===== config.mk =====
export PLATFORM = asap7
export DESIGN_NAME = mvd_expgolomb_decoder
export DESIGN_NICKNAME = d
export VERILOG_FILES = /design/src/rtl/mvd_dec_pkg.sv /design/src/rtl/eg_field_decoder.sv /design/src/rtl/mvd_expgolomb_decoder.sv
export SDC_FILE = /design/constraint.sdc
export NUM_CORES = 1
export LEC_CHECK = 0
export ABC_AREA = 1
export BUFFER_PORTS_ARGS = -buffer_cell BUFx4_ASAP7_75t_R
export CAP_MARGIN = 15
export CORE_ASPECT_RATIO = 0.8
export CORE_MARGIN = 3
export CORE_UTILIZATION = 60
export CORNER = BC
export CTS_BUF_LIST = BUFx16f_ASAP7_75t_R
export DETAILED_ROUTE_END_ITERATION = 10
export GPL_TIMING_DRIVEN = 0
export PLACE_DENSITY = 0.89
export SETUP_SLACK_MARGIN = 30.0
export SYNTH_ARGS = -nofsm -noshare
export SYNTH_HDL_FRONTEND = slang
export SYNTH_SLANG_ARGS = --single-unit

===== constraint.sdc =====
# times in ps, capacitances in fF
create_clock -name ap_clk -period 910 [get_ports ap_clk]
set_input_delay 136.5 -clock ap_clk [delete_from_list [all_inputs] [get_ports ap_clk]]
set_output_delay 136.5 -clock ap_clk [all_outputs]
set_load 2 [all_outputs]

===== src/rtl/mvd_dec_pkg.sv =====
// Shared types, widths and arithmetic helpers for the motion-vector Exp-Golomb decoder.
package mvd_dec_pkg;

   localparam int unsigned MAX_PREFIX_DEF = 16;
   localparam int unsigned K_W     = MAX_PREFIX_DEF + 1;
   localparam int unsigned MVD_W   = MAX_PREFIX_DEF + 2;
   localparam int unsigned SUM_W   = MAX_PREFIX_DEF + 3;
   localparam int unsigned INFO_W  = MAX_PREFIX_DEF;
   localparam int unsigned LEN_W   = $clog2(MAX_PREFIX_DEF + 1);
   localparam int unsigned CAND_W  = 16;
   localparam int unsigned MV_W    = 32;
   localparam int unsigned BC_W    = 64;
   localparam int unsigned SHIFT_W = 5;
   localparam int unsigned BITS_W  = 8;

   typedef enum logic [2:0] {
      ST_IDLE,
      ST_CAND,
      ST_PFX,
      ST_SFX,
      ST_DONE,
      ST_ERR
   } state_t;

   typedef enum logic {
      COMP_X,
      COMP_Y
   } comp_t;

   // Map an unsigned code number onto the signed se(v) value: odd -> positive, even -> negative.
   function automatic logic [MVD_W-1:0] se_map(input logic [K_W-1:0] k);
      logic [MVD_W-1:0] w_ext;
      w_ext = {1'b0, k};
      if (k[0]) se_map = (w_ext + MVD_W'(1)) >> 1;
      else      se_map = MVD_W'(0) - (w_ext >> 1);
   endfunction

   // Candidate plus mvd, sign-extended wide enough not to overflow, then arithmetic shift.
   function automatic logic [MV_W-1:0] recon(input logic [CAND_W-1:0]  cand,
                                             input logic [MVD_W-1:0]   mvd,
                                             input logic [SHIFT_W-1:0] shift);
      logic [SUM_W-1:0]       w_sum;
      logic signed [MV_W-1:0] w_ext;
      w_sum = {{(SUM_W-CAND_W){cand[CAND_W-1]}}, cand} +
              {{(SUM_W-MVD_W){mvd[MVD_W-1]}}, mvd};
      w_ext = $signed({{(MV_W-SUM_W){w_sum[SUM_W-1]}}, w_sum});
      recon = w_ext >>> shift;
   endfunction

endpackage


===== src/rtl/eg_field_decoder.sv =====
// Decodes one signed order-0 Exp-Golomb field from accepted serial bits; reused for x then y.
module eg_field_decoder
   import mvd_dec_pkg::*;
#(
   parameter int unsigned MAX_PREFIX = MAX_PREFIX_DEF
)
(
   input  logic             i_clk,
   input  logic             i_rst_n,
   input  logic             i_start,
   input  logic             i_acc,
   input  logic             i_bit,
   output logic             o_done_c,
   output logic             o_err_c,
   output logic [MVD_W-1:0] o_mvd_c
);

   state_t              r_phase;
   logic [LEN_W-1:0]    r_len;
   logic [LEN_W-1:0]    r_cnt;
   logic [INFO_W-1:0]   r_info;

   logic                w_pfx;
   logic                w_last_sfx;
   logic [INFO_W-1:0]   w_info_nxt;
   logic [K_W-1:0]      w_k;

   // Result is formed combinationally on the accepting cycle so the caller can register it at once.
   always_comb begin
      w_pfx      = (r_phase == ST_PFX);
      w_info_nxt = {r_info[INFO_W-2:0], i_bit};
      w_last_sfx = !w_pfx && (r_cnt == (r_len - LEN_W'(1)));
      w_k        = w_pfx ? '0 : ((K_W'(1) << r_len) - K_W'(1) + K_W'(w_info_nxt));
      o_done_c   = i_acc && (w_pfx ? (i_bit && (r_len == '0)) : w_last_sfx);
      o_err_c    = i_acc && w_pfx && !i_bit && (r_len == LEN_W'(MAX_PREFIX));
      o_mvd_c    = se_map(w_k);
   end

   // Prefix zero counting, then suffix collection; self-clears after each field or an overflow.
   always_ff @(posedge i_clk or negedge i_rst_n) begin
      if (!i_rst_n) begin
         r_phase <= ST_PFX;
         r_len   <= '0;
         r_cnt   <= '0;
         r_info  <= '0;
      end else if (i_start || o_done_c || o_err_c) begin
         r_phase <= ST_PFX;
         r_len   <= '0;
         r_cnt   <= '0;
         r_info  <= '0;
      end else if (i_acc) begin
         if (w_pfx) begin
            if (i_bit) begin
               r_phase <= ST_SFX;
               r_cnt   <= '0;
               r_info  <= '0;
            end else begin
               r_len <= r_len + LEN_W'(1);
            end
         end else begin
            r_info <= w_info_nxt;
            r_cnt  <= r_cnt + LEN_W'(1);
         end
      end
   end

endmodule


===== src/rtl/mvd_expgolomb_decoder.sv =====
// Serial motion-vector decoder: candidate select bit, then se(v) mvd_x and mvd_y, then reconstruction.
module mvd_expgolomb_decoder
   import mvd_dec_pkg::*;
#(
   parameter int unsigned MAX_PREFIX = MAX_PREFIX_DEF
)
(
   input  logic        ap_clk,
   input  logic        ap_rst_n,
   input  logic        ap_start,
   output logic        ap_idle,
   input  logic [31:0] mv_shift,
   input  logic [15:0] mv_cand_0,
   input  logic [15:0] mv_cand_1,
   input  logic [15:0] mv_cand_2,
   input  logic [15:0] mv_cand_3,
   input  logic        bit_in,
   input  logic        bit_in_vld,
   output logic        bit_in_rdy,
   output logic [31:0] mv_x,
   output logic [31:0] mv_y,
   output logic        mv_ap_vld,
   output logic [63:0] bitcount,
   output logic        err_ap_vld
);

   state_t                     r_state;
   comp_t                      r_comp;
   logic [SHIFT_W-1:0]         r_shift;
   logic [3:0][CAND_W-1:0]     r_cand;
   logic                       r_sel;
   logic [MVD_W-1:0]           r_mvd_x;
   logic [BITS_W-1:0]          r_bits;

   logic                       w_acc;
   logic                       w_start;
   logic                       w_fd_acc;
   logic                       w_fd_done;
   logic                       w_fd_err;
   logic [MVD_W-1:0]           w_fd_mvd;
   logic [CAND_W-1:0]          w_cand_x;
   logic [CAND_W-1:0]          w_cand_y;
   logic                       w_unused_shift;

   assign w_acc          = bit_in_vld && bit_in_rdy;
   assign w_start        = ap_start && ap_idle;
   assign w_fd_acc       = w_acc && (r_state == ST_PFX);
   assign w_cand_x       = r_sel ? r_cand[2] : r_cand[0];
   assign w_cand_y       = r_sel ? r_cand[3] : r_cand[1];
   assign w_unused_shift = ^mv_shift[31:SHIFT_W];

   eg_field_decoder #(
      .MAX_PREFIX (MAX_PREFIX)
   ) u_field (
      .i_clk    (ap_clk),
      .i_rst_n  (ap_rst_n),
      .i_start  (w_start),
      .i_acc    (w_fd_acc),
      .i_bit    (bit_in),
      .o_done_c (w_fd_done),
      .o_err_c  (w_fd_err),
      .o_mvd_c  (w_fd_mvd)
   );

   // Sequencing of select bit and both fields; ST_PFX covers a whole field, suffix phase lives in u_field.
   always_ff @(posedge ap_clk or negedge ap_rst_n) begin
      if (!ap_rst_n) begin
         r_state    <= ST_IDLE;
         r_comp     <= COMP_X;
         r_shift    <= '0;
         r_cand     <= '0;
         r_sel      <= 1'b0;
         r_mvd_x    <= '0;
         r_bits     <= '0;
         ap_idle    <= 1'b1;
         bit_in_rdy <= 1'b0;
         mv_x       <= '0;
         mv_y       <= '0;
         mv_ap_vld  <= 1'b0;
         bitcount   <= '0;
         err_ap_vld <= 1'b0;
      end else begin
         mv_ap_vld  <= 1'b0;
         err_ap_vld <= 1'b0;
         if (w_acc) r_bits <= r_bits + BITS_W'(1);
         case (r_state)
            ST_IDLE: begin
               if (w_start) begin
                  r_shift    <= mv_shift[SHIFT_W-1:0];
                  r_cand     <= {mv_cand_3, mv_cand_2, mv_cand_1, mv_cand_0};
                  r_bits     <= '0;
                  r_comp     <= COMP_X;
                  ap_idle    <= 1'b0;
                  bit_in_rdy <= 1'b1;
                  r_state    <= ST_CAND;
               end
            end
            ST_CAND: begin
               if (w_acc) begin
                  r_sel   <= bit_in;
                  r_state <= ST_PFX;
               end
            end
            ST_PFX: begin
               if (w_fd_err) begin
                  err_ap_vld <= 1'b1;
                  bit_in_rdy <= 1'b0;
                  r_state    <= ST_ERR;
               end else if (w_fd_done) begin
                  if (r_comp == COMP_X) begin
                     r_mvd_x <= w_fd_mvd;
                     r_comp  <= COMP_Y;
                  end else begin
                     mv_x       <= recon(w_cand_x, r_mvd_x, r_shift);
                     mv_y       <= recon(w_cand_y, w_fd_mvd, r_shift);
                     bitcount   <= BC_W'(r_bits) + BC_W'(1);
                     mv_ap_vld  <= 1'b1;
                     bit_in_rdy <= 1'b0;
                     r_state    <= ST_DONE;
                  end
               end
            end
            ST_DONE, ST_ERR: begin
               ap_idle <= 1'b1;
               r_state <= ST_IDLE;
            end
            default: begin
               ap_idle    <= 1'b1;
               bit_in_rdy <= 1'b0;
               r_state    <= ST_IDLE;
            end
         endcase
      end
   end

endmodule


======== After elaboration in Yosys (flattened, before gate mapping) ========
Cells that the tools add are included.
W data, S select, Z words.
storage, ports and cells
  output and inout bits ................... 132
  logic and storage cells ................. 132
  bits of input ports ..................... 101
  flip-flop bits (word level) ............. 260
operators by class
  reduce and logical (&&, ||, !) cells .... 32
  multiplexer cells ....................... 46
  add/sub/neg operators ................... 11
  equality and inequality tests ........... 15
  shifts and indexed selects .............. 3
  bitwise operators ....................... 4
operator list
  cell                     count
  $sshr A19 B5 Y32         2
  $mux W15                 4
  $mux W5                  8
  $add A16 B18 Y19         2
  $mux W16                 2
  $mux W3                  9
  $mux W8                  3
  $reduce_and A4 Y1        5
  $add A17 B1 Y18 const B  1
  $mux W18                 1
  $add A17 B16 Y17         1
  $mux W17                 1
  $shl A1 B5 Y17 const A   1
  $sub A1 B16 Y17 const A  1
  $sub A17 B1 Y17 const B  1
  $mux W1                  14
  $add A5 B1 Y5 const B    2
  $add A8 B1 Y9 const B    1
  $logic_and A1 B1 Y1      9
  $pmux W3 S3              1
  $add A8 B1 Y8 const B    1
  $reduce_and A2 Y1        4
  $reduce_bool A2 Y1       4
  $eq A3 B2 Y1 const B     2
  20 further kinds         31

======== Depth between registers and ports, before layout ========
Gate-level depths: netlist of run 1.
  depth after elaboration ................. 9
  depth in mapped cells ................... 36
  mapped depth without buffers ............ 32

======== Cells and area by module ========
A second synthesis of run 1 with hierarchy kept.
second synthesis, totals
  cells, all modules ...................... 2196
  area, all modules ....................... 260.238 µm²
by module, submodules not included
  module                 area an instance (µm²)  times used  cells an instance
  mvd_expgolomb_decoder  190.765                 1           1616
  eg_field_decoder       69.474                  1           580

======== Least setup slack after synthesis of run 1 ========
No wires, ideal clock.
  kind .................................... reg2reg
  start ................................... reg r_sel
  end ..................................... reg mv_x[9]
  setup time .............................. 5.3 ps
  required time ........................... 904.7 ps
  period minus slack after synthesis ...... 706.9 ps
  slack ................................... 203.1 ps
  arrival time ............................ 701.6 ps
  stages on the path, launching flop included .. 37
  cell sequence ........................... DFFASRHQNx1 -> BUFx2 -> BUFx2 -> BUFx2 -> BUFx2 -> BUFx2 -> NOR2x1 -> AO21x1 -> FAx1 -> INVx1 -> FAx1 -> INVx1 -> FAx1 -> INVx1 -> FAx1 -> FAx1 -> MAJx2 -> OAI21x1 -> FAx1 -> INVx1 -> MAJx2 -> MAJx2 -> OA211x2 -> NOR2x1 -> AO21x1 -> INVx1 -> OR4x1 -> OA211x2 -> FAx1 -> NAND2x1 -> OA21x2 -> INVx1 -> AO21x1 -> AO21x1 -> AO21x1 -> AO21x1 -> OA21x2
between the ends
  word-level cells in the longest chain between the ends .. 3
ends and longest elaborated chain
  item                    RTL line                      text
  from (decl)             mvd_expgolomb_decoder.sv:31   logic r_sel;
  from (signal assigned)  mvd_expgolomb_decoder.sv:100  r_sel <= bit_in;
  $mux W16                mvd_expgolomb_decoder.sv:48   assign w_cand_x = r_sel ? r_cand[2] : r_cand[0];
  $add A16 B18 Y19        mvd_dec_pkg.sv:44             w_sum = {{(SUM_W-CAND_W){cand[CAND_W-1]}}, cand} +
  $sshr A19 B5 Y32        mvd_dec_pkg.sv:47             recon = w_ext >>> shift;
  to (signal assigned)    mvd_expgolomb_decoder.sv:114  mv_x <= recon(w_cand_x, r_mvd_x, r_shift);
  to (decl)               mvd_expgolomb_decoder.sv:20   output logic [31:0] mv_x,
No other way between the ends.
A chain may end at the register's enable or synchronous reset.

======== Worst setup path after layout of run 1 ========
Ends and elaborated chain as after synthesis.

==> results of run 1 <==
final cells by class:
type	count	area, µm²
multi-input combinational	1380	148.2
fill	1888	114.3
clock buffer	17	5.453
tap	130	3.791
buffer	167	13.21
tie	231	10.10
inverter	250	11.43
clock inverter	15	2.289
sequential	176	66.72
timing repair buffer	152	15.95
cell usage after synthesis (34+ instances only):
cell,n
INVx1,229
AO21x1,222
NAND2x1,161
AND3x1,55
BUFx2,148
NOR2x1,240
OAI21x1,156
NAND3x1,61
OA21x2,43
AOI21x1,162
XOR2x2,45
DFFASRHQNx1,176
NOR3x1,34
AND2x2,70
metal layers:
metal	up-vias	global-route usage (%)	part of all wire, %
M1	6951	-	-
M3	1552	20.09	46
M6	0	0	0.051
M2	9879	22.66	31
M4	203	5.397	19
M7	-	0	0
M5	2	2.297	3.9
sequential cells by signal (all words and copies together) (netlist names):
signal	flops
u_field.r_info	15
err_ap_vld	1
mv_y	18
ap_idle	1
r_state	3
r_cand	64
mv_ap_vld	1
r_shift	5
u_field.r_phase	1
r_sel	1
r_mvd_x	18
bit_in_rdy	1
mv_x	19
u_field.r_cnt	5
bitcount	9
u_field.r_len	5
r_bits	8
r_comp	1
logic make-up (layout without fill, tap and decap cells):
group / after synthesis / count (layout) / share of synthesized area, %
buf+inv: 417 / 601 / 10.28
xor+xnor: 54 / 54 / 3.614
flops: 176 / 176 / 27.84
other cells: 2 / 231 / 0.03651
fa+ha+maj: 16 / 16 / 1.272
compound gates: 638 / 638 / 28.47
simple gates: 672 / 672 / 28.48
final timing paths:
kind / from / endpoint
max: r_sel$_DFFE_PN0P_ / mv_x[9]$_DFFE_PN0P_
max in group asynchronous: ap_rst_n / u_field.r_info[9]$_DFFE_PN0P_
min in group asynchronous: ap_rst_n / mv_y[14]$_DFFE_PN0P_
max reg2reg: r_sel$_DFFE_PN0P_ / mv_x[9]$_DFFE_PN0P_
min: mv_y[16]$_DFFE_PN0P_ / mv_y[16]$_DFFE_PN0P_
min reg2reg: mv_y[16]$_DFFE_PN0P_ / mv_y[16]$_DFFE_PN0P_
per-stage QoR:
step	setup slack (ps)	area (µm²)	hold slack (ps)	std cells	util, %
3_3_place_gp	161.3	268.7	39.45	2484	68.66
2_1_floorplan	203.1	249.6	38.30	2204	-
5_1_grt	104.9	277.1	40.33	2518	70.80
3_5_place_dp	145.1	269.4	39.44	2486	68.82
6_report	125.3	277.1	39.67	2518	70.80
4_1_cts	134.9	277.1	39.63	2518	70.80
==> key figures, run 1 <==
Setup path
  – Critical Path Stages: 36
  – Slowest stage cell, crit path: FAx1
  – Bufs and invs on worst path: 11
  – Worst R2R Setup Slack: 125 ps
  – Setup CP Type: flop to flop
  – CP Data Arrival Time: 828 ps
  – CP max stage delay: 66 ps
  – Critical Path Fanout Max: 10
  – CP required: roughly 950 ps
  – Most used cell, CP: FAx1
  – FF-to-FF path depth: 36
  – Critical path endpoint category: flop
  – CP delay by family, top: adder cells
  – CP startpoint kind: flop

CTS
  – Num CTS Buffers: 17
  – H-tree levels: 4
  – Max Root-Sink Buffers: 2
  – Post-CTS repair timing setup buffer count: 0
  – Clk sinks: between 150 and 200
  – Skew-Pair Late Insertion Delay: slightly below 60 ps
  – CTS Root Buffer Type: BUFx16f
  – Clk slew on worst S/H paths: roughly 11 ps
  – Cts repair resizes: 0
  – CTS tree: built
  – Cts hold-fix bufs: 0

Floorplanning
  – Core area: 391.4 µm²
  – Starting Density: between 60% and 70%
  – Die W: 28.34 µm
  – Rows: 65
  – Die area: 676.6 µm²
  – # IOs: 233
  – Die Height: 23.87 µm

Job
  – MaxCap Viol Count: 0

Logic synthesis
  – Most common flop cell mapped by yosys: DFFASRHQNx1
  – Synth Area per Inst: 0.1213 µm²
  – Syn Inst Count: 1975
  – Sequential share of the synthesized area: 27.84%
  – Mapped Area: roughly 240 µm²
  – Synth area leader: DFFASRHQNx1
  – Cell variety after synth: 46
  – Yosys warnings: 1
  – Ranking of synthesized cells by area: DFFASRHQNx1, NOR2x1, AO21x1
  – Flops & latches, synth: 176
  – Share of Yosys cell area claimed by the top area cell type: 27.84%
  – Fraction of registers with async set/reset: 100.0%

STA
  – Fin. Hold Viols: 0
  – Worst-margin pin slew: 214.7 ps
  – Minimum clock period: 784.7 ps
  – Clock Skew: 16.64 ps
  – Final period utilization: a little under nine tenths
  – Final setup vio count: 0
  – Total negative slack: 0 ps
  – Worst relative slew slack: between 30% and 40%
  – RSZ-0062 raised after global routing: no
  – Max Fclk: 1.274 GHz
  – Slew Viols, Final: 0

Drt
  – Antenna-violating nets left: 0
  – Final wirelength: between 5 and 6 mm
  – M3 wire len: 2.700 mm
  – Drt initial violations: 424
  – Routed via count: around 19000
  – Routed WL per cell: approximately 2.3 µm
  – 1st-pass router iterations: 4
  – # DRC: 0
  – Wire length on M2: 1.818 mm
  – Vias per inst: approximately 7.4
  – M4 routed wirelength: 1.102 mm

Final layout
  – N_diodes: 0
  – Share of layout cells above drive strength 1: 24.87%
  – Fin nets: 2489
  – Most frequent cells in the layout: NOR2x1, INVx1, AO21x1
  – Most common cell after layout, fill and taps aside: NOR2x1
  – Layout area overhead: 15.65%

Global routing
  – First-pass GRT wire length: around 9.0 mm
  – Vias in the first global route: 16950
  – Grt ovf: 0
  – Largest net degree at the start of global routing: 73
  – GR Util All Layers: between 10% and 20%

Placed design
  – HPWL after DPL: 4.901 mm
  – I/O Buffers: 150
  – Routability cong.: 0.6019

Outcome
  – Outcome: finished clean

Min path
  – Worst Hold Path Cells: 1
  – Worst hold path class: flop to flop
Power of run 1 is not shown: default switching activity piles up to over one toggle a cycle in this logic, so the estimate is an artifact.
==> inputs of run 2 (changes only) <==
- BUFFER_PORTS_ARGS: -buffer_cell BUFx4_ASAP7_75t_R -> unset
- DONT_BUFFER_PORTS: unset -> 1
- PLACE_DENSITY: 0.89 -> 0.83
==> key figures, run 2 (synthesized netlist as in run 1, its figures left out) <==
Outcome
  – Outcome: finished clean

Global routing
  – GR Util M2: 23.20% (+0.54 points)
  – GR Util All Layers: 10.12% (-0.21 points)
  – M4 usage: 4.794% (-0.60 points)
  – Gr busiest metal: M2
  – Largest net degree at the start of global routing: 177 (+140%)
  – M3 usage: 18.88% (-1.2 points)
  – First-pass GRT wire length: 8.767 mm (-2.4%)
  – Vias in the first global route: 16330 (-3.7%)
  – Grt ovf: 0 (unchanged)

Floorplanning
  – Die W: 28.34 µm (unchanged)
  – Die Height: 23.87 µm (unchanged)
  – Rows: 65 (unchanged)
  – # IOs: 233 (unchanged)
  – Die area: 676.6 µm² (unchanged)
  – Starting Density: 61.22% (unchanged)
  – Core area: 391.4 µm² (unchanged)

Setup path
  – Critical path endpoint category: flop
  – FF-to-FF path depth: 36 (unchanged)
  – Most used cell, CP: FAx1
  – Critical Path Stages: 36 (unchanged)
  – Critical Path Fanout Max: 10 (unchanged)
  – Setup CP Type: flop to flop
  – CP required: 955 ps (about the same)
  – CP Data Arrival Time: 826 ps (-2 ps)
  – CP max stage delay: 69 ps (+3 ps)
  – CP delay by family, top: adder cells
  – CP startpoint kind: flop
  – Slowest stage cell, crit path: FAx1
  – Bufs and invs on worst path: 11 (unchanged)

CTS
  – Cts hold-fix bufs: 0 (unchanged)
  – Cts repair resizes: 0 (unchanged)
  – H-tree levels: 4 (unchanged)
  – Skew-Pair Late Insertion Delay: 58 ps (about the same)
  – Clk sinks: 176 (unchanged)
  – Num CTS Buffers: 17 (unchanged)
  – Post-CTS repair timing setup buffer count: 0 (unchanged)
  – CTS Root Buffer Type: BUFx16f
  – CTS tree: built
  – Clk slew on worst S/H paths: 11 ps (about the same)
  – Max Root-Sink Buffers: 2 (unchanged)

Final layout
  – Share of layout cells above drive strength 1: 19.71% (-5.2 points)
  – Layout area overhead: 8.854%
  – Largest Register: r_cand
  – Most frequent cells in the layout: NOR2x1, INVx1, AO21x1
  – Most common cell after layout, fill and taps aside: NOR2x1
  – Max reg flops: 64 (unchanged)
  – Largest regs: r_cand: 64 flops, mv_x: 19 flops
  – N_diodes: 0 (unchanged)
  – Fin nets: 2338 (-6.1%)

Min path
  – Worst hold path class: flop to flop
  – Worst Hold Path Cells: 1 (unchanged)

Placed design
  – Routability cong.: 0.5918 (-1.7%)
  – HPWL after DPL: 4.793 mm (-2.2%)
  – I/O Buffers: 0 (-100%)

Drt
  – Antenna-violating nets left: 0 (unchanged)
  – 1st-pass router iterations: 4 (unchanged)
  – Routed WL per cell: 2.425 µm (+4.3%)
  – Vias per inst: 7.620 (+3.2%)
  – Final wirelength: 5.741 mm (-1.9%)
  – # DRC: 0 (unchanged)
  – Drt initial violations: 472 (+11%)
  – Routed via count: 18040 (-3.0%)

STA
  – Clock Skew: 18.07 ps (+1.434 ps)
  – Fin. Hold Viols: 0 (unchanged)
  – RSZ-0062 raised after global routing: no
  – Slew Viols, Final: 0 (unchanged)
  – Total negative slack: 0 ps (unchanged)
  – Max Fclk: 1.281 GHz (+0.49%)
  – Worst relative slew slack: 6.601% (-26 points)
  – Final setup vio count: 0 (unchanged)
  – Worst-margin pin slew: 298.9 ps (+84.17 ps)
  – Final period utilization: 85.81% (-0.42 points)
  – Minimum clock period: 780.9 ps (-3.800 ps)

Job
  – MaxCap Viol Count: 0 (unchanged)
## run 2: cell count changes in the layout (fill, tap and decap cells not counted), sizes merged
cell     change
CKINVDC      -2
INV          +2
BUF        -151
## run 2: area by class of cell
class / instances / area, µm²
Inverter: 250 / 11.43
Fill cell: 2051 / 130.6
Sequential cell: 176 / 66.72
Tap cell: 130 / 3.791
Multi-Input combinational cell: 1380 / 148.2
Clock inverter: 15 / 1.516
Tie cell: 231 / 10.10
Clock buffer: 17 / 5.453
Buffer: 167 / 13.21
Timing Repair Buffer: 1 / 0.4374
## run 2: metrics by stage
step / setup WS, ps / cell area, µm² / hold WS [ps] / instances / util (%)
2_1_floorplan: 203.1 / 249.6 / 38.30 / 2204 / -
3_5_place_dp: 142.8 / 253.4 / 39.49 / 2334 / 64.75
3_3_place_gp: 154.7 / 253.4 / 39.51 / 2334 / 64.75
6_report: 129.1 / 260.8 / 40.44 / 2367 / 66.64
4_1_cts: 136.8 / 260.4 / 39.97 / 2366 / 66.53
5_1_grt: 105.2 / 260.8 / 40.69 / 2367 / 66.64
## run 2: layer usage
| layer | part of all wire (%) | routed length [µm] | vias up |
|---|---|---|---|
| M7 | 0 | 0 | - |
| M6 | 0.035 | 2 | 0 |
| M5 | 4.4 | 253 | 4 |
| M4 | 18 | 1017 | 182 |
| M3 | 45 | 2563 | 1499 |
| M2 | 33 | 1904 | 9702 |
| M1 | - | - | 6649 |
## run 2: path summary, 6_finish.rpt
check | start | endpoint | slack [ps]
setup / recovery | r_sel$_DFFE_PN0P_ | mv_x[9]$_DFFE_PN0P_ | 129
hold / removal | mv_x[17]$_DFFE_PN0P_ | mv_x[17]$_DFFE_PN0P_ | 40
setup reg to reg | r_sel$_DFFE_PN0P_ | mv_x[9]$_DFFE_PN0P_ | 129
hold reg to reg | mv_x[17]$_DFFE_PN0P_ | mv_x[17]$_DFFE_PN0P_ | 40
max in group asynchronous | ap_rst_n | u_field.r_info[11]$_DFFE_PN0P_ | 682
min in group asynchronous | ap_rst_n | mv_y[14]$_DFFE_PN0P_ | 68
Power of run 2 is left out for the same reason.
==> inputs of run 3 (changes only) <==
- ABC_CLOCK_PERIOD_IN_PS: unset -> 910
- CORE_UTILIZATION: 60 -> 55
- PLACE_DENSITY: 0.83 -> 0.78
==> key figures, run 3 (synthesized netlist as in run 1, its figures left out) <==
CTS
  – Cts repair resizes: 0 (unchanged)
  – Post-CTS repair timing setup buffer count: 0 (unchanged)
  – Clk sinks: 176 (unchanged)
  – Skew-Pair Late Insertion Delay: 62 ps (+4 ps)
  – CTS tree: built
  – H-tree levels: 4 (unchanged)
  – Num CTS Buffers: 17 (unchanged)
  – CTS Root Buffer Type: BUFx16f
  – Max Root-Sink Buffers: 2 (unchanged)
  – Cts hold-fix bufs: 0 (unchanged)
  – Clk slew on worst S/H paths: 12 ps (about the same)

STA
  – Fin. Hold Viols: 0 (unchanged)
  – Max Fclk: 1.263 GHz (-1.4%)
  – Final period utilization: 87.00% (+1.2 points)
  – Hold Slack: 39.92 ps (-0.5154 ps)
  – Total negative slack: 0 ps (unchanged)
  – Worst relative slew slack: 2.264% (-4.3 points)
  – Clock Skew: 19.21 ps (+1.136 ps)
  – Worst-margin pin slew: 312.8 ps (+13.88 ps)
  – Slew Viols, Final: 0 (unchanged)
  – Minimum clock period: 791.7 ps (+10.77 ps)
  – RSZ-0062 raised after global routing: no
  – Final setup vio count: 0 (unchanged)

Drt
  – Antenna-violating nets left: 0 (unchanged)
  – Routed via count: 17920 (-0.65%)
  – Drt initial violations: 350 (-26%)
  – Final wirelength: 5.772 mm (+0.54%)
  – Routed WL per cell: 2.432 µm (+0.29%)
  – # DRC: 0 (unchanged)
  – 1st-pass router iterations: 4 (unchanged)
  – Vias per inst: 7.551 (-0.90%)

Final layout
  – Largest regs: r_cand: 64 flops, mv_x: 19 flops
  – Fin nets: 2338 (unchanged)
  – Largest Register: r_cand
  – Max reg flops: 64 (unchanged)
  – Share of layout cells above drive strength 1: 19.85% (+0.13 points)
  – Fillcell total: 2245 (+9.5%)
  – Post-layout instance area: 263.1 µm² (+0.87%)
  – Layout area overhead: 9.803%
  – Most common cell after layout, fill and taps aside: NOR2x1
  – Final Non-Filler Cells: 2373 (+0.25%)
  – N_diodes: 0 (unchanged)
  – Most frequent cells in the layout: NOR2x1, INVx1, AO21x1

Global routing
  – First-pass GRT wire length: 8.786 mm (+0.22%)
  – Largest net degree at the start of global routing: 177 (unchanged)
  – GR Util All Layers: 9.413% (-0.71 points)
  – Grt ovf: 0 (unchanged)
  – Vias in the first global route: 16050 (-1.7%)

Placed design
  – I/O Buffers: 0 (unchanged)
  – HPWL after DPL: 4.803 mm (+0.22%)
  – Dpl cell area: 253.6 µm² (about the same)
  – Cells after DPL: 2340 (+0.26%)
  – Routability cong.: 0.5936 (+0.30%)

Outcome
  – Outcome: finished clean

Setup path
  – Setup CP Type: flop to flop
  – Most used cell, CP: FAx1
  – Critical Path Fanout Max: 10 (unchanged)
  – CP max stage delay: 72 ps (+3 ps)
  – CP Data Arrival Time: 837 ps (+11 ps)
  – Bufs and invs on worst path: 11 (unchanged)
  – CP required: 955 ps (about the same)
  – Slowest stage cell, crit path: FAx1
  – CP startpoint kind: flop
  – CP delay by family, top: adder cells
  – Critical path endpoint category: flop

Floorplanning
  – Rows: 68 (+4.6%)
  – Die W: 29.34 µm (+3.5%)
  – Die area: 723.6 µm² (+6.9%)
  – # IOs: 233 (unchanged)
  – Starting Density: 56.07% (-5.1 points)
  – Core area: 427.3 µm² (+9.2%)
  – Die Height: 24.67 µm (+3.3%)

Job
  – MaxCap Viol Count: 0 (unchanged)

Min path
  – Worst hold path class: flop to flop
[run 3: cell types whose count changed in the layout (fill, tap and decap cells not counted), sizes merged]
| cell | delta |
|---|---|
| CKINVDC | +7 |
| INV | -7 |
[run 3: worst register-to-register path: cells and delay by family, from the launching register on]
kind | cells | stage delay [ps]
adders and majority gates | 10 | 263
and+or+nand+nor | 4 | 60
DFF | 1 | 38
AOI/OAI and AO/OA | 11 | 206
buffers and inverters | 11 | 213
[run 3: path summary, 6_finish.rpt]
kind | startpoint | end | slack (ps) | cells past startpoint
min in group asynchronous | ap_rst_n | mv_y[15]$_DFFE_PN0P_ | 66 | 0
min | mv_x[11]$_DFFE_PN0P_ | mv_x[11]$_DFFE_PN0P_ | 40 | 1
min reg2reg | mv_x[11]$_DFFE_PN0P_ | mv_x[11]$_DFFE_PN0P_ | 40 | 1
max reg2reg | r_sel$_DFFE_PN0P_ | mv_x[9]$_DFFE_PN0P_ | 118 | 36
max | r_sel$_DFFE_PN0P_ | mv_x[9]$_DFFE_PN0P_ | 118 | 36
max in group asynchronous | ap_rst_n | u_field.r_info[9]$_DFFE_PN0P_ | 698 | 1
[run 3: area by class of cell]
cell class                 instances  area (µm²)  share of cell area [%]
sequential                       176       66.72                   25.36
timing repair buffer               1      0.4374                  0.1663
multi-input combinational       1380       148.2                   56.31
inverter                         250       11.43                   4.345
tap                              136       3.966                   1.507
tie                              231       10.10                   3.840
clock inverter                    15       3.616                   1.374
clock buffer                      17       5.453                   2.073
buffer                           167       13.21                   5.021
[run 3: through the flow]
step / util, % / setup WS, ps
floorplan: - / 203.1
global placement: 59.35 / 152.1
detailed placement: 59.35 / 139.3
CTS: 61.47 / 130.5
global route: 61.57 / 97.35
finish: 61.57 / 118.3
[run 3: metal layers]
layer	GRT usage, %	up-vias	wire (µm)
M3	17.49	1373	2593
M4	4.444	184	923
M6	0	0	0
M1	-	6649	-
M2	21.85	9709	2032
M5	2.281	4	222
M7	0	-	0
Power of run 3 is left out for the same reason.
